File: src/rtl/rv_instr_encoder.sv
// rv_instr_encoder
// Packs RV32I instruction fields into a 32-bit word and streams each legal word
// into instruction memory at an auto-incrementing byte address. Out-of-range or
// misaligned immediates and illegal types are rejected with a one-cycle error
// pulse instead of a write. Each load session is opened by start and closes
// once DEPTH words have been committed.

module rv_instr_encoder #(
    parameter int ADDR_W = 32,
    parameter int DEPTH  = 256
) (
    input  logic                         clk,
    input  logic                         rst,
    input  logic                         start,
    input  logic [ADDR_W-1:0]            start_addr,
    input  logic                         in_valid,
    output logic                         in_ready,
    input  logic [2:0]                   in_type,
    input  logic [6:0]                   in_opcode,
    input  logic [2:0]                   in_funct3,
    input  logic [6:0]                   in_funct7,
    input  logic [4:0]                   in_rd,
    input  logic [4:0]                   in_rs1,
    input  logic [4:0]                   in_rs2,
    input  logic [31:0]                  in_imm,
    output logic                         imem_we,
    output logic [ADDR_W-1:0]            imem_addr,
    output logic [31:0]                  imem_wdata,
    input  logic                         imem_ready,
    output logic                         err_valid,
    output logic [1:0]                   err_code,
    output logic [$clog2(DEPTH+1)-1:0]   word_count,
    output logic                         done
);

    localparam int CNT_W = $clog2(DEPTH+1);

    // Instruction format selectors carried on in_type
    localparam logic [2:0] T_R = 3'd0;
    localparam logic [2:0] T_I = 3'd1;
    localparam logic [2:0] T_S = 3'd2;
    localparam logic [2:0] T_B = 3'd3;
    localparam logic [2:0] T_U = 3'd4;
    localparam logic [2:0] T_J = 3'd5;

    // Rejection reasons reported on err_code
    localparam logic [1:0] ERR_NONE  = 2'd0;
    localparam logic [1:0] ERR_RANGE = 2'd1;
    localparam logic [1:0] ERR_ALIGN = 2'd2;
    localparam logic [1:0] ERR_TYPE  = 2'd3;

    typedef enum logic [1:0] {
        S_IDLE = 2'd0,
        S_RUN  = 2'd1,
        S_DONE = 2'd2
    } state_t;

    typedef struct packed {
        logic [1:0]  code;
        logic [31:0] word;
    } enc_t;

    // Encode one field bundle. The word is built even when the bundle is
    // rejected; the caller discards it whenever code is non-zero. Alignment is
    // checked after range so that a misaligned immediate reports ERR_ALIGN even
    // when it is also out of range.
    function automatic enc_t encode(
        input logic [2:0]  ty,
        input logic [6:0]  op,
        input logic [2:0]  f3,
        input logic [6:0]  f7,
        input logic [4:0]  rd,
        input logic [4:0]  rs1,
        input logic [4:0]  rs2,
        input logic [31:0] imm
    );
        enc_t r;
        logic fits12;
        logic fits13;
        logic fits21;
        r.code = ERR_NONE;
        r.word = 32'd0;
        // A value fits an N-bit signed field when every bit above N-2 equals bit N-1
        fits12 = (imm[31:11] == {21{imm[11]}});
        fits13 = (imm[31:12] == {20{imm[12]}});
        fits21 = (imm[31:20] == {12{imm[20]}});
        case (ty)
            T_R: begin
                r.word = {f7, rs2, rs1, f3, rd, op};
            end
            T_I: begin
                if (!fits12) r.code = ERR_RANGE;
                r.word = {imm[11:0], rs1, f3, rd, op};
            end
            T_S: begin
                if (!fits12) r.code = ERR_RANGE;
                r.word = {imm[11:5], rs2, rs1, f3, imm[4:0], op};
            end
            T_B: begin
                if (!fits13) r.code = ERR_RANGE;
                if (imm[0])  r.code = ERR_ALIGN;
                r.word = {imm[12], imm[10:5], rs2, rs1, f3, imm[4:1], imm[11], op};
            end
            T_U: begin
                if (imm[11:0] != 12'd0) r.code = ERR_ALIGN;
                r.word = {imm[31:12], rd, op};
            end
            T_J: begin
                if (!fits21) r.code = ERR_RANGE;
                if (imm[0])  r.code = ERR_ALIGN;
                r.word = {imm[20], imm[10:1], imm[11], imm[19:12], rd, op};
            end
            default: begin
                r.code = ERR_TYPE;
            end
        endcase
        return r;
    endfunction

    state_t              r_state;
    logic                r_we;
    logic [ADDR_W-1:0]   r_addr;
    logic [31:0]         r_wdata;
    logic                r_err_valid;
    logic [1:0]          r_err_code;
    logic [CNT_W-1:0]    r_count;
    logic                r_done;

    logic                w_commit;
    logic                w_accept;
    logic                w_full;
    logic [CNT_W:0]      w_pending_total;
    logic [CNT_W-1:0]    w_count_next;
    logic [ADDR_W-1:0]   w_start_base;
    enc_t                w_enc;
    logic                w_unused_addr_lsb;

    // Byte address bits [1:0] of start_addr are forced to zero
    assign w_start_base      = {start_addr[ADDR_W-1:2], 2'b00};
    assign w_unused_addr_lsb = ^start_addr[1:0];

    // Committed words plus the one still waiting for memory; once this reaches
    // DEPTH no further bundle may be taken, since it could never be written.
    assign w_pending_total = {1'b0, r_count} + {{CNT_W{1'b0}}, r_we};
    assign w_full          = (w_pending_total == (CNT_W+1)'(DEPTH));
    assign w_count_next    = r_count + CNT_W'(1);

    assign w_commit = r_we && imem_ready;
    assign in_ready = (r_state == S_RUN) && (!r_we || imem_ready) && !w_full;
    assign w_accept = in_valid && in_ready;

    assign w_enc = encode(in_type, in_opcode, in_funct3, in_funct7,
                          in_rd, in_rs1, in_rs2, in_imm);

    // Session FSM: write hold/commit, address and count tracking, error pulse.
    // r_addr always names the pending write, or the next write when none is
    // pending, so a commit and a new accept in one cycle place the new word at
    // the incremented address without extra bookkeeping.
    always_ff @(posedge clk) begin
        if (rst) begin
            r_state     <= S_IDLE;
            r_we        <= 1'b0;
            r_addr      <= '0;
            r_wdata     <= 32'd0;
            r_err_valid <= 1'b0;
            r_err_code  <= ERR_NONE;
            r_count     <= '0;
            r_done      <= 1'b0;
        end else if (start) begin
            // A new session discards any write still waiting on memory
            r_state     <= S_RUN;
            r_we        <= 1'b0;
            r_addr      <= w_start_base;
            r_err_valid <= 1'b0;
            r_err_code  <= ERR_NONE;
            r_count     <= '0;
            r_done      <= 1'b0;
        end else begin
            r_err_valid <= 1'b0;
            r_err_code  <= ERR_NONE;
            if (w_commit) begin
                r_we    <= 1'b0;
                r_addr  <= r_addr + ADDR_W'(4);
                r_count <= w_count_next;
                if (w_count_next == CNT_W'(DEPTH)) begin
                    r_state <= S_DONE;
                    r_done  <= 1'b1;
                end
            end
            if (w_accept) begin
                if (w_enc.code != ERR_NONE) begin
                    r_err_valid <= 1'b1;
                    r_err_code  <= w_enc.code;
                end else begin
                    r_we    <= 1'b1;
                    r_wdata <= w_enc.word;
                end
            end
        end
    end

    assign imem_we    = r_we;
    assign imem_addr  = r_addr;
    assign imem_wdata = r_wdata;
    assign err_valid  = r_err_valid;
    assign err_code   = r_err_code;
    assign word_count = r_count;
    assign done       = r_done;

endmodule

File: config.mk
export PLATFORM = asap7
export DESIGN_NAME = rv_instr_encoder
export DESIGN_NICKNAME = d
export VERILOG_FILES = /design/src/rtl/rv_instr_encoder.sv
export SDC_FILE = /design/constraint.sdc
export NUM_CORES = 1
export LEC_CHECK = 0
export BUFFER_PORTS_ARGS = -buffer_cell BUFx2_ASAP7_75t_R
export CAP_MARGIN = 20
export CORE_ASPECT_RATIO = 0.6
export CORE_MARGIN = 1.5
export CORE_UTILIZATION = 30
export CORNER = TC
export DETAILED_ROUTE_END_ITERATION = 6
export GPL_ROUTABILITY_DRIVEN = 0
export HOLD_SLACK_MARGIN = 6.0
export PLACE_DENSITY = 0.58
export SYNTH_ARGS = -nofsm -noshare
export SYNTH_HDL_FRONTEND = slang
export SYNTH_SLANG_ARGS = --single-unit
File: constraint.sdc
# times in ps, capacitances in fF
create_clock -name clk -period 315 [get_ports clk]
set_clock_uncertainty 5 [all_clocks]
set_input_delay 0 -clock clk [delete_from_list [all_inputs] [get_ports clk]]
set_output_delay 0 -clock clk [all_outputs]
set_load 0.5 [all_outputs]
# Yosys cells after proc, flatten, opt, wreduce, memory -nomap -nowiden
# Index checks and enable logic that the tools add are counted.
dict set report classes {
  mux 17
  bitwise_logic 3
  eq_ne 11
  n_reduce_logical 19
  add_sub_neg 3
}
# operator count
set op_table {}
lappend op_table {{case mux 32 bit (6 select lines)} 1}
lappend op_table {{2-to-1 mux 32 bit} 2}
lappend op_table {{adder 32 x 3 -> 32 bit (second input constant)} 1}
lappend op_table {{equality test 20 bit} 1}
lappend op_table {{equality test 19 bit} 1}
lappend op_table {{nonzero test 12 bit} 1}
lappend op_table {{equality test 11 bit} 1}
lappend op_table {{adder 9 x 1 -> 10 bit} 1}
lappend op_table {{equality test 10 x 9 -> 1 bit (second input constant)} 1}
lappend op_table {{2-to-1 mux 1 bit} 10}
lappend op_table {{case mux 2 bit (5 select lines)} 1}
lappend op_table {{adder 9 x 1 -> 9 bit (second input constant)} 1}
lappend op_table {{equality test 9 bit (second input constant)} 1}
lappend op_table {{equality test 3 x 2 -> 1 bit (second input constant)} 2}
lappend op_table {{equality test 3 bit (second input constant)} 2}
lappend op_table {{2-to-1 mux 2 bit} 3}
lappend op_table {{nonzero test 2 bit} 3}
lappend op_table {{logical AND 1 bit} 4}
lappend op_table {{AND reduction 2 bit} 2}
lappend op_table {{OR reduction 2 bit} 2}
lappend op_table {{OR reduction 4 bit} 1}
lappend op_table {{equality test 3 x 1 -> 1 bit (second input constant)} 1}
lappend op_table {{logical NOT 3 bit} 1}
lappend op_table {{inverter 1 bit} 3}
lappend op_table {{5 further kinds} 6}
dict set report word_totals {
  in_bits 104
  reg_bits 79
  elab_cells 62
}

# Longest topological paths before layout
dict set report depth {
  depth_word 7
  ltp_mapped 9
}

# Worst setup path before layout
# No wires, ideal clock.
dict set report synth_timing {
  path_kind {register to register}
  start {reg r_addr[6], in the netlist imem_addr[6]}
  end {reg r_addr[25], in the netlist imem_addr[25]}
  path_buffers 1
  setup_slack_ps -11.6
  stages_incl_launch_ff 8
  t_arrival_ps 304.4
  setup_ps 17.2
  cell_sequence {DFFHQNx1 -> OR4x1 -> OR4x1 -> BUFx2 -> OR5x1 -> XNOR2x2 -> AO21x1 -> AND2x2}
}
dict set report synth_between {
  elab_chain_len 3
}
# element line
set synth_rtl {}
lappend synth_rtl {{start: declaration} 122} ;# logic [ADDR_W-1:0] r_addr;
lappend synth_rtl {{start signal: assignment} 173} ;# r_addr <= w_start_base;
lappend synth_rtl {{start signal: assignment} 183} ;# r_addr <= r_addr + ADDR_W'(4);
lappend synth_rtl {{adder 32 x 3 -> 32 bit} 183}
lappend synth_rtl {{2-to-1 mux 32 bit} 181} ;# if (w_commit) begin
lappend synth_rtl {{2-to-1 mux 32 bit} 169} ;# end else if (start) begin
# Every way passes these cells. The select of a mux whose other input is x is not followed.
# A chain may end at the register's enable or synchronous reset.

# Worst setup path in the final report
dict set report layout_timing {
  start {reg r_addr[7], in the netlist imem_addr[7]}
  end {reg r_addr[26], in the netlist imem_addr[26]}
}
# Same word-level chain as after synthesis.

==> results_dict.tcl <==
set metrics [dict create \
    grt_pass1_wl_mm 3.66 \
    start_util 0.307 \
    endpoint_kind "register" \
    drtPass1Iterations 4 \
    drt_iter0_markers 128 \
    violations "setup timing" \
    use_m3 0.134 \
    viasPerCell 6.65 \
    rsz0062_at_grt "true" \
    grt_usage 0.0780 \
    m2_usage 0.191 \
    die_w_um 23.7 \
    place_ws_ps -23.2 \
    m3_length_um 990 \
    utilization 0.433 \
    fill_cells 1353 \
    synth.ff_latch_count 77 \
    start_kind "register" \
    leakagePower_nw 108 \
    yosys_warnings 1 \
    irDropWorstVdd_mv 2.10 \
    grt_max_degree 51 \
    cp.arrival_ps 391 \
    vias 7471 \
    m2Wirelength_mm 1.04 \
    core_um2 251 \
    hpwlAfterDp_mm 1.83 \
    criticalPathCategory "reg2reg" \
    rows 45 \
    grt_pass1_vias 6911 \
    fin_crit_sh 1.06 \
    clk-insertion-delay-late_ps 66 \
    critPathRequiredTime_ps 371 \
    drive_above_1_share 0.549 \
    routedWlPerCell_um 2.14 \
    n_antenna_cell 0 \
    layout_commonest_cell "BUFx2" \
    area_growth_pct 40.9 \
    register_area_um2 22.5 \
    fin_ws_ps -19.8 \
    ys_seq_area_frac 0.291 \
    grt_util_m4 0.0318 \
    globalRouteOverflowTotal 0 \
    die-area_um2 366 \
    status "complete, but fails checks" \
    final_cell_mix "BUFx2 (326), INVx1 (96), DFFHQNx1 (77), AND2x2 (56), BUFx3 (56)" \
    relSlewSlack 0.448 \
    htreeDepth 3 \
    clk_pin_slew_worst_paths_ps 26 \
    fin_crit_ps 335 \
    synth_cell_types 33 \
    cap_violations 0 \
    multi_input_area_um2 46.6 \
    clock_tree.buffer_depth 2 \
    wl_m4_um 244 \
    fin_nets 1135 \
    root_buffer "BUFx4" \
    syn_avg_cell_area_um2 0.114 \
    numCtsBuffers 9 \
    syn_area_um2 77.2 \
    slew_violations 0 \
    hold_viol 0 \
    setup_viol 7 \
    ios 183 \
    tightest_slew_ps 177 \
    max_freq_mhz 2990 \
    hold_path_class "in2reg" \
    drtAntennaViolNets 0 \
    path_max_fanout 5 \
    cts_tree "done" \
    numClockSinks 77 \
    drc 0 \
    grt_busiest_layer "M2" \
    port-buffer-count 178 \
    power_density_nw_per_um2 6830 \
    postSynthCellCount 677 \
    die_h_um 15.4 \
    drt_wl_total_mm 2.40 \
]
-- repair_timing --
action | CTS | global route
endpoints found under the hold margin | 61 | 0
setup buffers | 3 | 7
pin swaps | 7 | 11
cloned | 1 | 0
setup endpoints to repair | 9 | 21
gates resized for setup | 1 | 2
hold buffers | 148 | 0
-- power by group --
| part | internal, mW | switching, mW |
|---|---|---|
| combinational | 0.102 | 0.0799 |
| clock | 0.154 | 0.104 |
| sequential | 0.298 | 0.00607 |
-- flip-flops by register name, indices dropped and copies added (netlist names) --
name and flops:
word_count 9, err_valid 1, r_state 1, imem_we 1, imem_addr 30, err_code 2
imem_wdata 32, done 1
-- layer usage --
metal | vias to the layer above | share of wire
M7 | - | 0
M6 | 0 | 0
M5 | 0 | 0.052
M4 | 145 | 0.10
M3 | 472 | 0.41
M2 | 3861 | 0.43
M1 | 2993 | -
-- worst paths after layout --
path	depth (start not counted)	start	endpoint	slack, ps
worst min register to register	2	imem_wdata[28]	imem_wdata[28]	63
worst max register to register	7	imem_addr[7]	imem_addr[26]	-20
worst max-delay path	7	imem_addr[7]	imem_addr[26]	-20
worst min-delay path	7	start_addr[15]	imem_addr[15]	10
-- final cells by class --
class | count | share of cell area
tie | 2 | 0.000804
multi-input combinational | 451 | 0.428
clock buffer | 14 | 0.0221
inverter | 97 | 0.0391
sequential | 77 | 0.206
tap | 90 | 0.0241
timing repair buffer | 393 | 0.279
-- cell usage after synthesis --
master,number,share of area
INVx1,96,0.054
DFFHQNx1,77,0.29
AND2x2,56,0.063
AO21x1,42,0.048
BUFx2,39,0.037
OR3x1,37,0.042
NOR2x1,35,0.040
AND4x1,33,0.044
AND3x1,30,0.034
NAND2x1,28,0.032
OR2x2,28,0.032
OA21x2,27,0.036
OR4x1,27,0.036
XNOR2x2,22,0.046
OA211x2,18,0.027
OAI21x1,14,0.021
AO22x1,13,0.022
BUFx3,12,0.014
AOI21x1,10,0.015
AO31x2,7,0.021
OR5x1,6,0.0091
AND5x1,3,0.0045
AO221x1,3,0.0057
NOR3x1,3,0.0062
NAND3x1,2,0.0042
XNOR2x1,2,0.0045
AND4x2,1,0.0015
AO32x1,1,0.0015
AOI211x1,1,0.0023
AOI221x1,1,0.0026
INVx2,1,0.00076
NAND3x2,1,0.0038
TIELOx1,1,0.00057
-- worst max-delay path, cell delays in order (launching register included) --
cell      delay [ps]
DFFHQNx1          55
OR4x1             47
OR4x1             45
BUFx6f            23
OR5x1             46
OR5x1             53
XNOR2x1           23
OA211x2           31
-- per-stage QoR --
| step | hold slack, ps | instance area, um2 | TNS [ps] | cells | total power [mW] |
|---|---|---|---|---|---|
| 2_1_floorplan | 2.30 | 77.3 | -10.6 | 678 | 0.412 |
| 3_3_place_gp | 22.5 | 94.5 | -73.9 | 953 | 0.465 |
| 3_5_place_dp | 23.0 | 94.5 | -96.8 | 953 | 0.465 |
| 4_1_cts | 6.76 | 108 | -53.0 | 1119 | 0.746 |
| 5_1_grt | 6.60 | 109 | -112 | 1124 | 0.766 |
| 6_report | 10.2 | 109 | -57.6 | 1124 | 0.743 |
-- cell families after synthesis --
logic type                synth area share
AOI/OAI and AO/OA                    0.202
xor gates and xnor gates            0.0502
buffers and inverters                0.106
DFF                                  0.291
other                             0.000566
and+or+nand+nor                      0.351
No activity file was read; power rests on OpenSTA's default activity.
